`src/rtl/fsm_ctrl_pkg.sv`:
```
// Shared encodings for the run/step controller: requester commands, controller
// states and the round-robin grant marker.
package fsm_ctrl_pkg;

  localparam logic [1:0] CMD_RUN     = 2'b00;
  localparam logic [1:0] CMD_HALT    = 2'b01;
  localparam logic [1:0] CMD_STEP    = 2'b10;
  localparam logic [1:0] CMD_RESTART = 2'b11;

  typedef enum logic [1:0] {
    IDLE    = 2'b00,
    RUN     = 2'b01,
    STEP    = 2'b10,
    RESTART = 2'b11
  } ctrl_state_t;

  typedef enum logic {
    GNT_A = 1'b0,
    GNT_B = 1'b1
  } grant_t;

endpackage

```
`src/rtl/pin_debounce.sv`:
```
// Button conditioner: 2-flop synchronizer followed by a stability counter; the
// level flips only after DEB_CYCLES consecutive samples disagree with it.
module pin_debounce #(
  parameter int DEB_CYCLES = 16
) (
  input  logic clk,
  input  logic rst,
  input  logic raw,
  output logic level
);

  localparam int CW = (DEB_CYCLES < 2) ? 1 : $clog2(DEB_CYCLES);

  logic [1:0]    sync;
  logic [CW-1:0] cnt;

  always_ff @(posedge clk or posedge rst) begin
    if (rst) begin
      sync  <= '0;
      cnt   <= '0;
      level <= 1'b0;
    end else begin
      sync <= {sync[0], raw};
      // Any sample matching the current level restarts the stability run.
      if (sync[1] == level) begin
        cnt <= '0;
      end else if (cnt == CW'(DEB_CYCLES - 1)) begin
        level <= sync[1];
        cnt   <= '0;
      end else begin
        cnt <= cnt + 1'b1;
      end
    end
  end

endmodule

```
`src/rtl/fsm_step_ctrl.sv`:
```
// Run/step controller driving the sequencer's restart/pause from two arbitrated
// requesters and two debounced buttons. FSM_STEP_CTRL_CYCLE_CNT_EN adds cycle_count.
module fsm_step_ctrl
  import fsm_ctrl_pkg::*;
#(
  parameter int STEP_W     = 8,
  parameter int DEB_CYCLES = 16
) (
  input  logic              clk,
  input  logic              rst,
  input  logic              restart_from_pin,
  input  logic              pause_from_pin,
  input  logic              a_valid,
  input  logic [1:0]        a_cmd,
  input  logic [STEP_W-1:0] a_arg,
  output logic              a_ready,
  input  logic              b_valid,
  input  logic [1:0]        b_cmd,
  input  logic [STEP_W-1:0] b_arg,
  output logic              b_ready,
  input  logic              terminal,
  output logic              restart,
  output logic              pause,
  output logic              busy,
  output logic [STEP_W-1:0] steps_left
`ifdef FSM_STEP_CTRL_CYCLE_CNT_EN
  ,
  output logic [15:0]       cycle_count
`endif
);

  ctrl_state_t       state;
  grant_t            last_grant;
  logic              restart_db, restart_db_q, pause_db;
  logic              pin_restart_edge;
  logic              grant_a, grant_b, accept_open;
  logic              acc_a, acc_b, acc;
  logic [1:0]        cmd;
  logic [STEP_W-1:0] arg;

  pin_debounce #(.DEB_CYCLES(DEB_CYCLES)) u_restart_deb (
    .clk   (clk),
    .rst   (rst),
    .raw   (restart_from_pin),
    .level (restart_db)
  );

  pin_debounce #(.DEB_CYCLES(DEB_CYCLES)) u_pause_deb (
    .clk   (clk),
    .rst   (rst),
    .raw   (pause_from_pin),
    .level (pause_db)
  );

  assign pin_restart_edge = restart_db && !restart_db_q;

  // Round-robin only matters on a tie; a lone requester always wins.
  always_comb begin
    grant_a = a_valid && (!b_valid || last_grant == GNT_B);
    grant_b = b_valid && (!a_valid || last_grant == GNT_A);
  end

  assign accept_open = (state == IDLE || state == RUN) && !pin_restart_edge;
  assign a_ready     = accept_open && grant_a;
  assign b_ready     = accept_open && grant_b;
  assign acc_a       = a_valid && a_ready;
  assign acc_b       = b_valid && b_ready;
  assign acc         = acc_a || acc_b;
  assign cmd         = acc_a ? a_cmd : b_cmd;
  assign arg         = acc_a ? a_arg : b_arg;

  always_ff @(posedge clk or posedge rst) begin
    if (rst) begin
      state        <= IDLE;
      last_grant   <= GNT_B;
      restart_db_q <= 1'b0;
      restart      <= 1'b0;
      pause        <= 1'b1;
      busy         <= 1'b0;
      steps_left   <= '0;
    end else begin
      restart_db_q <= restart_db;
      restart      <= 1'b0;
      if (pin_restart_edge) begin
        state      <= RESTART;
        restart    <= 1'b1;
        pause      <= 1'b1;
        busy       <= 1'b1;
        steps_left <= '0;
      end else begin
        case (state)
          IDLE, RUN: begin
            if (acc) begin
              last_grant <= acc_a ? GNT_A : GNT_B;
              case (cmd)
                CMD_RUN: begin
                  state <= RUN;
                  pause <= pause_db;
                end
                CMD_HALT: begin
                  state <= IDLE;
                  pause <= 1'b1;
                end
                CMD_STEP: begin
                  if (arg != '0) begin
                    state      <= STEP;
                    steps_left <= arg;
                    pause      <= pause_db;
                    busy       <= 1'b1;
                  end else begin
                    pause <= (state == IDLE) || pause_db;
                  end
                end
                default: begin
                  state   <= RESTART;
                  restart <= 1'b1;
                  pause   <= 1'b1;
                  busy    <= 1'b1;
                end
              endcase
            end else begin
              pause <= (state == IDLE) || pause_db;
            end
          end
          STEP: begin
            // Count only cycles the sequencer actually ran; pin pause freezes it.
            if (!pause) begin
              steps_left <= steps_left - 1'b1;
              if (steps_left == STEP_W'(1)) begin
                state <= IDLE;
                pause <= 1'b1;
                busy  <= 1'b0;
              end else begin
                pause <= pause_db;
              end
            end else begin
              pause <= pause_db;
            end
          end
          default: begin
            state <= IDLE;
            pause <= 1'b1;
            busy  <= 1'b0;
          end
        endcase
      end
    end
  end

`ifdef FSM_STEP_CTRL_CYCLE_CNT_EN
  logic enter_restart;
  assign enter_restart = pin_restart_edge || (acc && cmd == CMD_RESTART);

  always_ff @(posedge clk or posedge rst) begin
    if (rst)                cycle_count <= '0;
    else if (enter_restart) cycle_count <= '0;
    else if (terminal)      cycle_count <= cycle_count + 16'd1;
  end
`else
  logic unused_terminal;
  assign unused_terminal = terminal;
`endif

endmodule

```
`config.mk`:
```
export PLATFORM = ihp-sg13g2
export DESIGN_NAME = fsm_step_ctrl
export DESIGN_NICKNAME = d
export VERILOG_FILES = /design/src/rtl/fsm_ctrl_pkg.sv /design/src/rtl/pin_debounce.sv /design/src/rtl/fsm_step_ctrl.sv
export SDC_FILE = /design/constraint.sdc
export NUM_CORES = 1
export LEC_CHECK = 0
export BUFFER_PORTS_ARGS = -buffer_cell sg13g2_buf_1
export CAP_MARGIN = 40
export CORE_MARGIN = 20
export CORE_UTILIZATION = 30
export CTS_BUF_LIST = sg13g2_buf_4
export DETAILED_ROUTE_END_ITERATION = 12
export SLEW_MARGIN = 20
export SYNTH_ARGS = -nofsm -noshare
export SYNTH_HDL_FRONTEND = slang
export SYNTH_SLANG_ARGS = --single-unit
```
`constraint.sdc`:
```
create_clock -name clk -period 1.5 [get_ports clk]
set_clock_uncertainty 0.05 [all_clocks]
set_input_delay 0.075 -clock clk [delete_from_list [all_inputs] [get_ports clk]]
set_output_delay 0.075 -clock clk [all_outputs]
set_load 0.005 [all_outputs]
```
`ihp-sg13g2_excerpts/config.mk`:
```
# From ihp-sg13g2/config.mk (excerpt)
# A value set with ?= is a default, which the design's own settings replace.
export DONT_USE_CELLS += \
sg13g2_lgcp_1 \
sg13g2_sighold \
sg13g2_slgcp_1 \
sg13g2_dfrbp_2
export MIN_ROUTING_LAYER    ?= Metal2
export MAX_ROUTING_LAYER    ?= Metal5
```
`ihp-sg13g2_excerpts/tech.lef`:
```
# From ihp-sg13g2/lef/sg13g2_tech.lef (excerpt)
LAYER Metal1
  TYPE ROUTING ;
  DIRECTION HORIZONTAL ;
  PITCH 0.42 ;
  WIDTH 0.16 ;
END Metal1
LAYER Metal2
  TYPE ROUTING ;
  DIRECTION VERTICAL ;
  PITCH 0.48 ;
  WIDTH 0.20 ;
END Metal2
LAYER Metal3
  TYPE ROUTING ;
  DIRECTION HORIZONTAL ;
  PITCH 0.42 ;
  WIDTH 0.20 ;
END Metal3
LAYER Metal4
  TYPE ROUTING ;
  DIRECTION VERTICAL ;
  PITCH 0.48 ;
  WIDTH 0.20 ;
END Metal4
LAYER Metal5
  TYPE ROUTING ;
  DIRECTION HORIZONTAL ;
  PITCH 0.42 ;
  WIDTH 0.20 ;
END Metal5
# From ihp-sg13g2/lef/sg13g2_stdcell.lef (excerpt)
SITE CoreSite
  CLASS CORE ;
  SIZE 0.48 BY 3.78 ;
END CoreSite
```
`ihp-sg13g2_excerpts/setRC.tcl`:
```
# From ihp-sg13g2/setRC.tcl (excerpt)
# Resistance in kohm and capacitance in pF, per um of wire. Final timing uses extracted values instead.
set_layer_rc -layer Metal2 -resistance 2.53519E-03 -capacitance 1.69121E-04
set_layer_rc -layer Metal3 -resistance 1.54329E-03 -capacitance 1.82832E-04
set_layer_rc -layer Metal4 -resistance 6.31424E-04 -capacitance 1.66454E-04
set_layer_rc -layer Metal5 -resistance 6.84051E-04 -capacitance 8.57431E-05
set_wire_rc -signal -resistance 2.07259E-03 -capacitance 1.73072E-04
set_wire_rc -clock -resistance 2.48603E-03 -capacitance 1.44812E-04
```
`ihp-sg13g2_excerpts/cells.lib`:
```
/* Excerpt of the cell library that the flow read, with its values unchanged. Cells: for some kinds
   of gate, the type with the most instances after synthesis of run 1. It also covers part of the
   worst setup path after layout of run 1. Delay tables are given for some arcs of that path, cut to
   the rows and columns near its slews and loads. Further tables are examples, with their first few
   index points only. Everything else is left out. */
/* ihp-sg13g2/lib/sg13g2_stdcell_typ_1p20V_25C.lib */
library (sg13g2_stdcell_typ_1p20V_25C) {
  delay_model : table_lookup;
  capacitive_load_unit (1,pf);
  leakage_power_unit : "1pW";
  time_unit : "1ns";
  voltage_unit : "1V";
  input_threshold_pct_fall : 50;
  input_threshold_pct_rise : 50;
  nom_temperature : 25;
  nom_voltage : 1.2;
  output_threshold_pct_fall : 50;
  output_threshold_pct_rise : 50;
  slew_lower_threshold_pct_fall : 20;
  slew_lower_threshold_pct_rise : 20;
  slew_upper_threshold_pct_fall : 80;
  slew_upper_threshold_pct_rise : 80;
  operating_conditions (sg13g2_stdcell_typ_1p20V_25C) {
    process : 1;
    temperature : 25;
    voltage : 1.2;
  }
  lu_table_template (TIMING_DELAY_7x7ds1) {
    variable_1 : input_net_transition;
    variable_2 : total_output_net_capacitance;
  }
  power_lut_template (passive_POWER_7x1ds1) {
    variable_1 : input_transition_time;
  }
  cell (sg13g2_buf_2) {
    area : 9.072;
    pin (X) {
      direction : "output";
      function : "A";
      timing () {
        related_pin : "A";
        timing_sense : positive_unate;
        timing_type : combinational;
        cell_fall (TIMING_DELAY_7x7ds1) {
          index_1 ("0.0186, 0.0966, 0.174, 0.3294");
          index_2 ("0.001, 0.0468, 0.078");
          values ( \
            "0.0610477, 0.122568, 0.157706", \
            "0.0973287, 0.160149, 0.195372", \
            "0.121182, 0.185907, 0.221283", \
            "0.154834, 0.224317, 0.259635" \
          );
        }
      }
    }
    pin (A) {
      direction : "input";
      capacitance : 0.00261926;
    }
  }
  cell (sg13g2_dfrbpq_1) {
    area : 48.9888;
    cell_leakage_power : 510.516;
    pin (Q) {
      direction : "output";
      function : "IQ";
      timing () {
        related_pin : "CLK";
        timing_sense : non_unate;
        timing_type : rising_edge;
        cell_fall (TIMING_DELAY_7x7ds1) {
          index_1 ("0.0186, 0.0966");
          index_2 ("0.001, 0.0234");
          values ( \
            "0.154285, 0.209118", \
            "0.191894, 0.246853" \
          );
        }
      }
    }
    pin (CLK) {
      direction : "input";
      capacitance : 0.00276968;
      internal_power () {
        rise_power (passive_POWER_7x1ds1) {
          index_1 ("0.0186, 0.0966, 0.174");
          values ( \
            "0.0110468, 0.0106605, 0.0106869" \
          );
        }
      }
    }
    pin (D) {
      direction : "input";
      capacitance : 0.00141962;
    }
    pin (RESET_B) {
      direction : "input";
      capacitance : 0.00508666;
    }
    ff (IQ,IQN) {
      clear : "RESET_B'";
      clocked_on : "CLK";
      next_state : "D";
    }
  }
  cell (sg13g2_nand2_1) {
    area : 7.2576;
    pin (Y) {
      direction : "output";
      function : "!(A*B)";
      timing () {
        related_pin : "B";
        timing_sense : negative_unate;
        timing_type : combinational;
        cell_rise (TIMING_DELAY_7x7ds1) {
          index_1 ("0.0186, 0.0966");
          index_2 ("0.001, 0.0234, 0.039");
          values ( \
            "0.0264791, 0.090237, 0.133536", \
            "0.0522366, 0.133473, 0.178013" \
          );
        }
      }
    }
    pin (A) {
      direction : "input";
      capacitance : 0.00288593;
    }
    pin (B) {
      direction : "input";
      capacitance : 0.00297812;
    }
  }
  cell (sg13g2_nor2_1) {
    area : 7.2576;
    cell_leakage_power : 82.9235;
    pin (Y) {
      direction : "output";
      function : "!(A+B)";
    }
    pin (A) {
      direction : "input";
      capacitance : 0.00304068;
    }
    pin (B) {
      direction : "input";
      capacitance : 0.00291906;
    }
  }
  cell (sg13g2_o21ai_1) {
    area : 9.072;
    cell_leakage_power : 126.64;
    pin (Y) {
      direction : "output";
      function : "!((A1+A2)*B1)";
      timing () {
        related_pin : "A2";
        timing_sense : negative_unate;
        timing_type : combinational;
        cell_rise (TIMING_DELAY_7x7ds1) {
          index_1 ("0.0186, 0.0966");
          index_2 ("0.001, 0.0234");
          values ( \
            "0.0584838, 0.216364", \
            "0.0878974, 0.251992" \
          );
        }
      }
    }
    pin (A1) {
      direction : "input";
      capacitance : 0.00337155;
    }
    pin (A2) {
      direction : "input";
      capacitance : 0.0033406;
    }
    pin (B1) {
      direction : "input";
      capacitance : 0.00320963;
    }
  }
}
```
# ---- The excerpt's cells in the synthesized netlist of run 1
# cell_type n total_area_um2
set synth_cell_usage {}
lappend synth_cell_usage {dfrbpq_1 29 1420.7}
lappend synth_cell_usage {nor2_1 22 159.7}
lappend synth_cell_usage {o21ai_1 21 190.5}
lappend synth_cell_usage {nand2_1 13 94.3}
lappend synth_cell_usage {{other types (21)} 94 1043.2}
lappend synth_cell_usage {total 179 2908.4}

# ---- Cell delays on the worst setup path of the routed design of run 1
# Loads are pin plus wire capacitance. Wire resistance can move a delay away from a plain table lookup.
dict set report layout_launch {
  path_type {reg-to-reg}
  launch_clock_arrival_ns 0.2130
}
# cell_type pins edge_in_out input_wire_delay_ns input_slew_ns load_pF cell_delay_ns
set layout_path_arcs {}
lappend layout_path_arcs {dfrbpq_1 CLK->Q rise->fall 0.0000 0.0354 0.0096 0.1836}
lappend layout_path_arcs {nand2_1 B->Y fall->rise 0.0000 0.0383 0.0161 0.0788}
lappend layout_path_arcs {nand4_1 D->Y rise->fall 0.0002 0.0785 0.0097 0.1732}
lappend layout_path_arcs {buf_2 A->X fall->fall 0.0001 0.1442 0.0342 0.1580}
lappend layout_path_arcs {buf_2 A->X fall->fall 0.0005 0.0668 0.0480 0.1468}
lappend layout_path_arcs {mux2_1 S->X fall->rise 0.0006 0.0827 0.0043 0.1531}
lappend layout_path_arcs {and2_1 B->X rise->rise 0.0000 0.0364 0.0056 0.0922}
lappend layout_path_arcs {a21oi_1 B1->Y rise->fall 0.0000 0.0385 0.0043 0.0364}
lappend layout_path_arcs {o21ai_1 A2->Y fall->rise 0.0000 0.0846 0.0057 0.1177}
dict set report layout_capture {
  arrival_time_ns 1.3544
  t_required_ns 1.5267
  slack_ns 0.1723
}

==> impl_metrics.env, run 1 <==
export IMPL_outcome="finished, final reports clean"
export IMPL_cp_top_family="simple AND/OR/NAND/NOR gates"
export IMPL_power_mw=2.617
export IMPL_synth_area_um2=2908
export IMPL_final_cell_area_um2=3426
export IMPL_worstPathArrival_ns=1.35
export IMPL_ys_ff_latch=29
export IMPL_synth_compound_area_share_pct=12.10
export IMPL_synth_xor_area_share_pct=4.492
export IMPL_drt_pass1_iterations=4
export IMPL_viasPerCell=5.900
export IMPL_die_area_um2=19170
export IMPL_yosys_area_top_type="dfrbpq_1"
export IMPL_required_ns=1.53
export IMPL_die_y_um=138.5
export IMPL_criticalPathCategory="reg2reg"
export IMPL_syn_area_per_cell_um2=16.25
export IMPL_worst_slew_pin_slew_ns=0.2639
export IMPL_rr_worst_depth=8
export IMPL_n_antenna_cell=0
export IMPL_die_w_um=138.5
export IMPL_grt_antenna_before_repair=0
export IMPL_first_global_vias=1450
export IMPL_pin_count=40
export IMPL_final_net_count=266
export IMPL_synth_comb_area_leader="simple AND/OR/NAND/NOR gates"
export IMPL_setup_viol=0
export IMPL_synth_top_cells_by_area="dfrbpq_1 (49%), mux2_1 (7.5%), o21ai_1 (6.6%), nor2_1 (5.5%), a21oi_1 (3.4%)"
export IMPL_finalWirelength_um=5625
export IMPL_drv_fanout=0
export IMPL_synthMuxAreaShare_pct=8.172
export IMPL_p_per_area_nw_per_um2=763.8
export IMPL_crit_path_cell_trace="nand2_1 -> nand4_1 -> buf_2 -> buf_2 -> mux2_1 -> and2_1 -> a21oi_1 -> o21ai_1"
export IMPL_rrSetupSlack_ns=0.17
export IMPL_ant_nets=0
export IMPL_port_buffers=38
export IMPL_syn_nets=206
export IMPL_finalCriticalPeriod_ns=1.328
export IMPL_synth_seq_area_share_pct=48.85
export IMPL_holdPathStages=3
export IMPL_path_buf_inv=2
export IMPL_slew_headroom_pct=89.48
export IMPL_drive_gt1_share_pct=5.417
export IMPL_maxCapViolCount=0
export IMPL_postCtsSetupBuffers=0
export IMPL_final_cell_mix="buf_1 (49), dfrbpq_1 (29), nor2_1 (22), o21ai_1 (21), nand2_1 (13)"
export IMPL_fmax_mhz=753.2
export IMPL_place_area_um2=3244
export IMPL_syn_instance_count=179
export IMPL_cp_end_kind="flop"
export IMPL_mostFrequentLayoutCell="buf_1"
export IMPL_clk_latency_ns=0.22
export IMPL_cp_start_kind="flop"
export IMPL_ys_types=25
export IMPL_yosys_area_share_simple_pct=23.64
export IMPL_drc_errors=0
export IMPL_vdd_drop_max_mv=3.828
export IMPL_cts_root_buf="buf_4"
export IMPL_r2r_end="steps_left[5]"
export IMPL_worstReg2RegStart="last_grant"
export IMPL_start_util_pct=31.43
export IMPL_cts_sinks=29
export IMPL_vias=1416
export IMPL_setup_tns_final_ns=0
export IMPL_critPathMaxFanout=8
export IMPL_nFillCells=611
export IMPL_area_growth_pct=17.78
export IMPL_cp_slowest_cell="dfrbpq_1"
export IMPL_grt_usage_pct=4.341
export IMPL_crit_top_cell="buf_2"
export IMPL_maxSlewViolCount=0
export IMPL_grt_pass1_wl_um=9324
export IMPL_htreeDepth=3
export IMPL_gr_total_overflow=0
export IMPL_grt_max_degree=9
export IMPL_rows=25
export IMPL_clk_pin_slew_ns=0.04
export IMPL_cts_tree="built"
export IMPL_hpwl_um=4565
export IMPL_rsz0062_at_grt="false"
export IMPL_clk_path_buf_depth=2
export IMPL_crit_start="last_grant"
export IMPL_cts_buffers_inserted=9
export IMPL_yosysWarnings=1
export IMPL_tapCellCount=0
export IMPL_final_hold_viol_count=0
export IMPL_min_delay_path_class="in2reg"
export IMPL_hold_end="last_grant"
export IMPL_drt_iter0_markers=64
export IMPL_p_leak_nw=374.9
export IMPL_gp_routability_congestion=0.4983
export IMPL_min_from="a_valid"
export IMPL_finalCritPeriodShare_pct=88.51
export IMPL_core_area_um2=9253
export IMPL_synth_top_area_share_pct=48.85
export IMPL_wl_per_cell_um=23.44
export IMPL_max_stage_delay_ns=0.18
## state kept, by name (all words and copies together) (netlist names)
name,count
u_restart_deb.level,1
u_restart_deb.sync,2
busy,1
u_restart_deb.cnt,4
u_pause_deb.cnt,4
u_pause_deb.sync,2
restart_db_q,1
steps_left,8
u_pause_deb.level,1
last_grant,1
pause,1
restart,1
state,2
## report_power, final
| group | total [mW] | internal (mW) | switching [mW] |
|---|---|---|---|
| logic | 0.798 | 0.342 | 0.456 |
| registers | 1.41 | 1.31 | 0.107 |
| clock network | 0.405 | 0.225 | 0.181 |
| total | 2.62 | 1.87 | 0.744 |
## final cells by class
cell class                 count  area, um^2  share of cell area, %
clock buffer                   9       130.6                  3.814
clock inverter                 3       16.33                 0.4767
timing repair buffer          53       406.4                  11.86
sequential                    29        1421                  41.47
inverter                       8       43.55                  1.271
multi-input combinational    138        1408                  41.10
## metal layers
layer,global-route usage [%],wire length [um],vias to the layer above
Metal5,0,6,-
Metal4,0,46,2
Metal3,7.130,2588,13
Metal2,10.65,2984,631
Metal1,-,-,770
## worst register-to-register path: stages, from the launching register on
cell and delay (ns):
dfrbpq_1 0.18, nand2_1 0.08, nand4_1 0.17, buf_2 0.16, buf_2 0.15, mux2_1 0.15
and2_1 0.09, a21oi_1 0.04, o21ai_1 0.12
## per-stage QoR
stage          hold WS (ns)  worst slack, ns  util (%)  instances
2_1_floorplan       0.05723           0.1726         -        179
3_5_place_dp         0.1089           0.1038     35.06        226
4_1_cts             0.06316          0.09218     37.00        240
5_1_grt             0.09830          0.03315     37.02        240
6_report            0.08045           0.1723     37.02        240
3_3_place_gp         0.1098           0.1402     35.06        226
## cells by family after synthesis
group                  Yosys count
AO/OA/AOI/OAI                   37
XOR/XNOR                         9
buffers and inverters           12
flip-flops                      29
multiplexers                    13
AND/OR/NAND/NOR                 79
## repair_timing
action / CTS / global route
endpoints found under the setup margin: 0 / 3
hold buffers: 2 / 0
endpoints found under the hold margin: 2 / 0
gates resized for setup: 0 / 1
## worst max path at each step
| stage | to | slack (ns) | cells past startpoint |
|---|---|---|---|
| after floorplan | steps_left[2] | 0.17 | 7 |
| final | steps_left[5] | 0.17 | 8 |
| after CTS | steps_left[2] | 0.09 | 8 |
| after detailed placement | steps_left[2] | 0.10 | 8 |
| after global placement | steps_left[0] | 0.14 | 8 |
| after global routing | steps_left[2] | 0.03 | 8 |
## synthesized netlist by cell type
master    number
a21oi_1       11
nand4_1        4
a221oi_1       1
xnor2_1        4
nand2_1       13
buf_4          1
and2_1         7
nand2b_2       1
nor2_1        22
and3_1         2
or2_1          1
nor3_1         5
mux2_2         1
a22oi_1        2
o21ai_1       21
nand2b_1       6
buf_1          3
nor2b_1        4
inv_1          8
xor2_1         5
dfrbpq_1      29
mux2_1        12
nand3_1        6
a21o_1         2
nor4_1         8
Power figures use the tool's default switching activity.
==> run 2: changes to the inputs <==
CELL_PAD_IN_SITES_DETAIL_PLACEMENT = 1   (was unset)
CELL_PAD_IN_SITES_GLOBAL_PLACEMENT = 1   (was unset)
PLACE_DENSITY_LB_ADDON = 0.1   (was unset)
==> impl_metrics.env, run 2 (synthesis gave the netlist of run 1 again) <==
export IMPL_outcome="finished, final reports clean"
export IMPL_final_net_count=267
export IMPL_clk_latency_ns=0.22
export IMPL_maxCapViolCount=0
export IMPL_final_hold_viol_count=0
export IMPL_cts_root_buf="buf_4"
export IMPL_drc_errors=0
export IMPL_r2r_end="steps_left[5]"
export IMPL_hpwl_um=5464
export IMPL_fmax_mhz=733.1
export IMPL_setup_viol=0
export IMPL_drt_pass1_iterations=4
export IMPL_cp_end_kind="flop"
export IMPL_clk_path_buf_depth=2
export IMPL_drt_iter0_markers=49
export IMPL_htreeDepth=3
export IMPL_p_per_area_nw_per_um2=773.7
export IMPL_cts_tree="built"
export IMPL_mostFrequentLayoutCell="buf_1"
export IMPL_crit_start="restart_db_q"
export IMPL_route_metal3_wl_um=2501
export IMPL_worst_slew_pin_slew_ns=0.3183
export IMPL_final_cells=241
export IMPL_maxSlewViolCount=0
export IMPL_grt_usage_pct=5.008
export IMPL_holdPathStages=3
export IMPL_critPathMaxFanout=8
export IMPL_viasPerCell=6.095
export IMPL_gr_total_overflow=0
export IMPL_first_global_vias=1615
export IMPL_required_ns=1.54
export IMPL_min_delay_path_class="in2reg"
export IMPL_worstReg2RegStart="restart_db_q"
export IMPL_final_cell_mix="buf_1 (49), dfrbpq_1 (29), nor2_1 (22), o21ai_1 (21), nand2_1 (13)"
export IMPL_core_area_um2=9253
export IMPL_criticalPathCategory="reg2reg"
export IMPL_grt_pass1_wl_um=10670
export IMPL_slew_headroom_pct=87.31
export IMPL_top_layer="Metal4"
export IMPL_drv_fanout=0
export IMPL_gp_routability_congestion=0.4775
export IMPL_port_buffers=38
export IMPL_cp_start_kind="flop"
export IMPL_rows=25
export IMPL_tapCellCount=0
export IMPL_whs_ns=0.08814
export IMPL_area_growth_pct=18.09
export IMPL_die_y_um=138.5
export IMPL_cts_sinks=29
export IMPL_finalCriticalPeriod_ns=1.364
export IMPL_n_antenna_cell=0
export IMPL_rr_worst_depth=8
export IMPL_pin_count=40
export IMPL_largest_register_ffs=8
export IMPL_finalCritPeriodShare_pct=90.94
export IMPL_min_from="a_valid"
export IMPL_setup_tns_final_ns=0
export IMPL_worstPathArrival_ns=1.40
export IMPL_grt_max_degree=9
export IMPL_die_area_um2=19170
export IMPL_hold_end="last_grant"
export IMPL_wl_metal2_um=4075
export IMPL_die_w_um=138.5
export IMPL_grt_antenna_before_repair=0
export IMPL_finalWirelength_um=6720
export IMPL_rrSetupSlack_ns=0.14
export IMPL_reg_top3="steps_left x8, u_pause_deb.cnt x4, u_restart_deb.cnt x4"
export IMPL_wl_per_cell_um=27.88
export IMPL_vdd_drop_max_mv=11.67
export IMPL_drive_gt1_share_pct=5.809
export IMPL_top_register="steps_left"
export IMPL_ant_nets=0
export IMPL_cts_buffers_inserted=9
export IMPL_power_mw=2.657
export IMPL_dp_cells=226
export IMPL_start_util_pct=31.43
export IMPL_clk_pin_slew_ns=0.04
export IMPL_p_leak_nw=352.5
export IMPL_wl_metal4_um=143
export IMPL_rsz0062_at_grt="false"
export IMPL_vias=1469
## run 2: changes by cell type in the layout (fill, tap and decap cells not counted), sizes merged
cell / before / now
buf: 60 / 61
## run 2: worst max-delay path by stage
stage and to:
3_5_place_dp steps_left[2], 6_report steps_left[5], 3_3_place_gp steps_left[4], 5_1_grt steps_left[5]
4_1_cts steps_left[5], 2_1_floorplan steps_left[2]
## run 2: critical path: stages, from the launching register on
cell,delay [ns]
dfrbpq_1,0.20
nand2b_2,0.10
nand4_1,0.16
buf_2,0.17
buf_2,0.16
mux2_1,0.16
and2_1,0.10
a21oi_1,0.04
o21ai_1,0.11
## run 2: metrics by stage
stage	setup WS, ns	instance area [um^2]	utilization [%]
floorplan	0.1726	2908	-
CTS	0.07518	3433	37.10
finish	0.1359	3435	37.12
global route	0.01323	3435	37.12
global placement	0.06605	3244	35.06
detailed placement	0.01594	3244	35.06
## run 2: report_power, final
group,switching (mW),total (mW),internal [mW]
registers,0.109,1.41,1.31
clock network,0.194,0.420,0.225
logic,0.481,0.824,0.343
## run 2: layer usage
| metal | vias up | global-route usage [%] |
|---|---|---|
| Metal5 | - | 0 |
| Metal1 | 776 | - |
| Metal3 | 26 | 6.747 |
| Metal2 | 667 | 14.25 |
| Metal4 | 0 | 0 |
## run 2: layout make-up
type | instances | area, um^2
flip-flops and latches | 29 | 1421
multi-input cells | 138 | 1408
repair buffers | 54 | 415.5
inverters | 8 | 43.55
clock buffers | 9 | 130.6
clock inverters | 3 | 16.33
fillers | 687 | 5819
## run 2: timing repair
action | CTS | global route
endpoints found under the hold margin | 2 | 0
pin swaps | 1 | 0
endpoints found under the setup margin | 2 | 2
setup buffers | 1 | 0
gates resized for setup | 0 | 1
hold buffers | 2 | 0
cloned | 0 | 0
==> run 3: changes to the inputs <==
ABC_AREA = 1   (was unset)
BUFFER_PORTS_ARGS = unset   (was -buffer_cell sg13g2_buf_1)
DONT_BUFFER_PORTS = 1   (was unset)
==> impl_metrics.env, run 3 <==
export IMPL_outcome="finished, final reports clean"
export IMPL_criticalPathCategory="reg2reg"
export IMPL_finalWirelength_um=6448
export IMPL_drt_pass1_iterations=4
export IMPL_final_cell_mix="inv_1 (35), buf_1 (30), dfrbpq_1 (29), nor2_1 (23), nand2_1 (21)"
export IMPL_synth_ff_type="dfrbpq_1"
export IMPL_wl_per_cell_um=24.42
export IMPL_pin_count=40
export IMPL_slew_headroom_pct=90.37
export IMPL_reg_top3="steps_left x8, u_pause_deb.cnt x4, u_restart_deb.cnt x4"
export IMPL_rr_worst_depth=13
export IMPL_n_antenna_cell=0
export IMPL_core_area_um2=9390
export IMPL_die_y_um=139.7
export IMPL_rsz0062_at_grt="true"
export IMPL_synth_seq_area_share_pct=47.66
export IMPL_cp_end_kind="flop"
export IMPL_cp_depth=13
export IMPL_cp_slowest_cell="dfrbpq_1"
export IMPL_required_ns=1.55
export IMPL_cts_root_buf="buf_4"
export IMPL_clk_latency_ns=0.22
export IMPL_area_growth_pct=20.15
export IMPL_critPathMaxFanout=5
export IMPL_syn_area_per_cell_um2=13.87
export IMPL_yosysWarnings=1
export IMPL_largest_register_ffs=8
export IMPL_final_hold_viol_count=0
export IMPL_maxSlewViolCount=0
export IMPL_gp_routability_congestion=0.5062
export IMPL_cts_tree="built"
export IMPL_setup_viol=0
export IMPL_port_buffers=0
export IMPL_crit_start="restart_db_q"
export IMPL_first_global_vias=1570
export IMPL_worstReg2RegStart="restart_db_q"
export IMPL_route_metal3_wl_um=2553
export IMPL_maxCapViolCount=0
export IMPL_wl_metal2_um=3738
export IMPL_cts_buffers_inserted=9
export IMPL_viasPerCell=5.595
export IMPL_p_per_area_nw_per_um2=813.8
export IMPL_dp_cells=237
export IMPL_mostFrequentLayoutCell="inv_1"
export IMPL_grt_pass1_wl_um=10140
export IMPL_ys_types=27
export IMPL_drive_gt1_share_pct=20.08
export IMPL_fmax_mhz=697.1
export IMPL_wl_metal4_um=157
export IMPL_yosys_area_top_type="dfrbpq_1"
export IMPL_final_net_count=290
export IMPL_rows=25
export IMPL_grt_max_degree=9
export IMPL_top_register="steps_left"
export IMPL_drc_errors=0
export IMPL_rrSetupSlack_ns=0.07
export IMPL_tapCellCount=0
export IMPL_synth_top_cells_by_area="dfrbpq_1 (48%), nand2_1 (8.5%), nor2_1 (7.1%), inv_1 (6.4%), o21ai_1 (5.8%)"
export IMPL_finalCritPeriodShare_pct=95.63
export IMPL_die_area_um2=19510
export IMPL_grt_antenna_before_repair=0
export IMPL_syn_nets=242
export IMPL_crit_path_end="busy"
export IMPL_hpwl_um=5022
export IMPL_die_w_um=139.7
export IMPL_ys_ff_latch=29
export IMPL_gr_total_overflow=0
export IMPL_vdd_drop_max_mv=6.019
export IMPL_grt_usage_pct=4.752
export IMPL_max_stage_delay_ns=0.18
export IMPL_start_util_pct=31.75
export IMPL_cp_top_family="buffers and inverters"
export IMPL_vias=1477
export IMPL_worstPathArrival_ns=1.49
export IMPL_synth_top_area_share_pct=47.66
export IMPL_worst_slew_pin_slew_ns=0.2414
export IMPL_syn_instance_count=215
export IMPL_r2r_end="busy"
export IMPL_nFillCells=703
export IMPL_htreeDepth=3
export IMPL_ant_nets=0
export IMPL_setup_tns_final_ns=0
export IMPL_final_cells=264
export IMPL_drt_iter0_markers=45
export IMPL_clk_path_buf_depth=2
export IMPL_drv_fanout=0
export IMPL_p_leak_nw=355.0
export IMPL_cp_start_kind="flop"
export IMPL_netlist_top_cells_count="inv_1 (35), nand2_1 (35), dfrbpq_1 (29), nor2_1 (29), o21ai_1 (19)"
export IMPL_path_buf_inv=5
export IMPL_finalCriticalPeriod_ns=1.435
export IMPL_min_delay_path_class="in2async"
export IMPL_cts_sinks=29
export IMPL_clk_pin_slew_ns=0.04
export IMPL_synth_area_um2=2981
export IMPL_crit_path_cell_trace="inv_2 -> a21oi_2 -> nand2_2 -> buf_8 -> o21ai_1 -> inv_2 -> buf_1 -> o21ai_1 -> nand3_1 -> buf_4 -> nand3_1 -> nand2_1 -> nand2_1"
==> run 3: worst min path at each step <==
stage / slack [ns] / from / to
6_report: 0.04 / rst / u_pause_deb.level
5_1_grt: 0.04 / rst / steps_left[7]
4_1_cts: 0.03 / rst / u_pause_deb.level
3_5_place_dp: 0.06 / restart_from_pin / u_restart_deb.sync[0]
3_3_place_gp: 0.06 / restart_from_pin / u_restart_deb.sync[0]
2_1_floorplan: 0.06 / pause_from_pin / u_pause_deb.sync[0]
==> run 3: area by class of cell <==
type,count,area (um^2),share of cell area [%]
flip-flops and latches,29,1421,39.67
multi-input cells,147,1406,39.26
repair buffers,40,401.0,11.20
clock inverters,3,16.33,0.4559
inverters,36,206.8,5.775
clock buffers,9,130.6,3.647
==> run 3: kinds of logic after synthesis <==
group                  synth area share, %
XOR/XNOR                             1.461
flip-flops                           47.66
multiplexers                         1.217
AND/OR/NAND/NOR                      29.28
AO/OA/AOI/OAI                        12.05
buffers and inverters                8.339
==> run 3: power by group <==
group	internal (mW)	switching, mW	total [mW]
sequential	1.30	0.125	1.43
combinational	0.470	0.608	1.08
clock	0.225	0.186	0.411
==> run 3: through the flow <==
stage	utilization, %	instance area (um^2)	total power [mW]	hold WS [ns]	setup WS, ns
3_5_place_dp	33.45	3141	2.290	0.05745	0.03035
4_1_cts	35.36	3320	2.721	0.03488	0.009664
3_3_place_gp	33.45	3141	2.274	0.05745	0.05256
5_1_grt	38.14	3582	3.117	0.03812	-0.08188
2_1_floorplan	-	2981	2.039	0.05723	0.1548
6_report	38.14	3582	2.915	0.03808	0.06550
==> run 3: routing by layer <==
| layer | vias to the layer above | share of wire [%] | GRT usage, % |
|---|---|---|---|
| Metal5 | - | 0 | 0 |
| Metal4 | 0 | 2.4 | 0 |
| Metal3 | 16 | 40 | 6.916 |
| Metal2 | 654 | 58 | 12.85 |
| Metal1 | 807 | - | - |
==> run 3: repair_timing <==
item | CTS | global route
hold buffers | 2 | 0
resized for setup | 0 | 34
setup buffers | 0 | 13
hold endpoints to repair | 2 | 0
endpoints found under the setup margin | 0 | 11
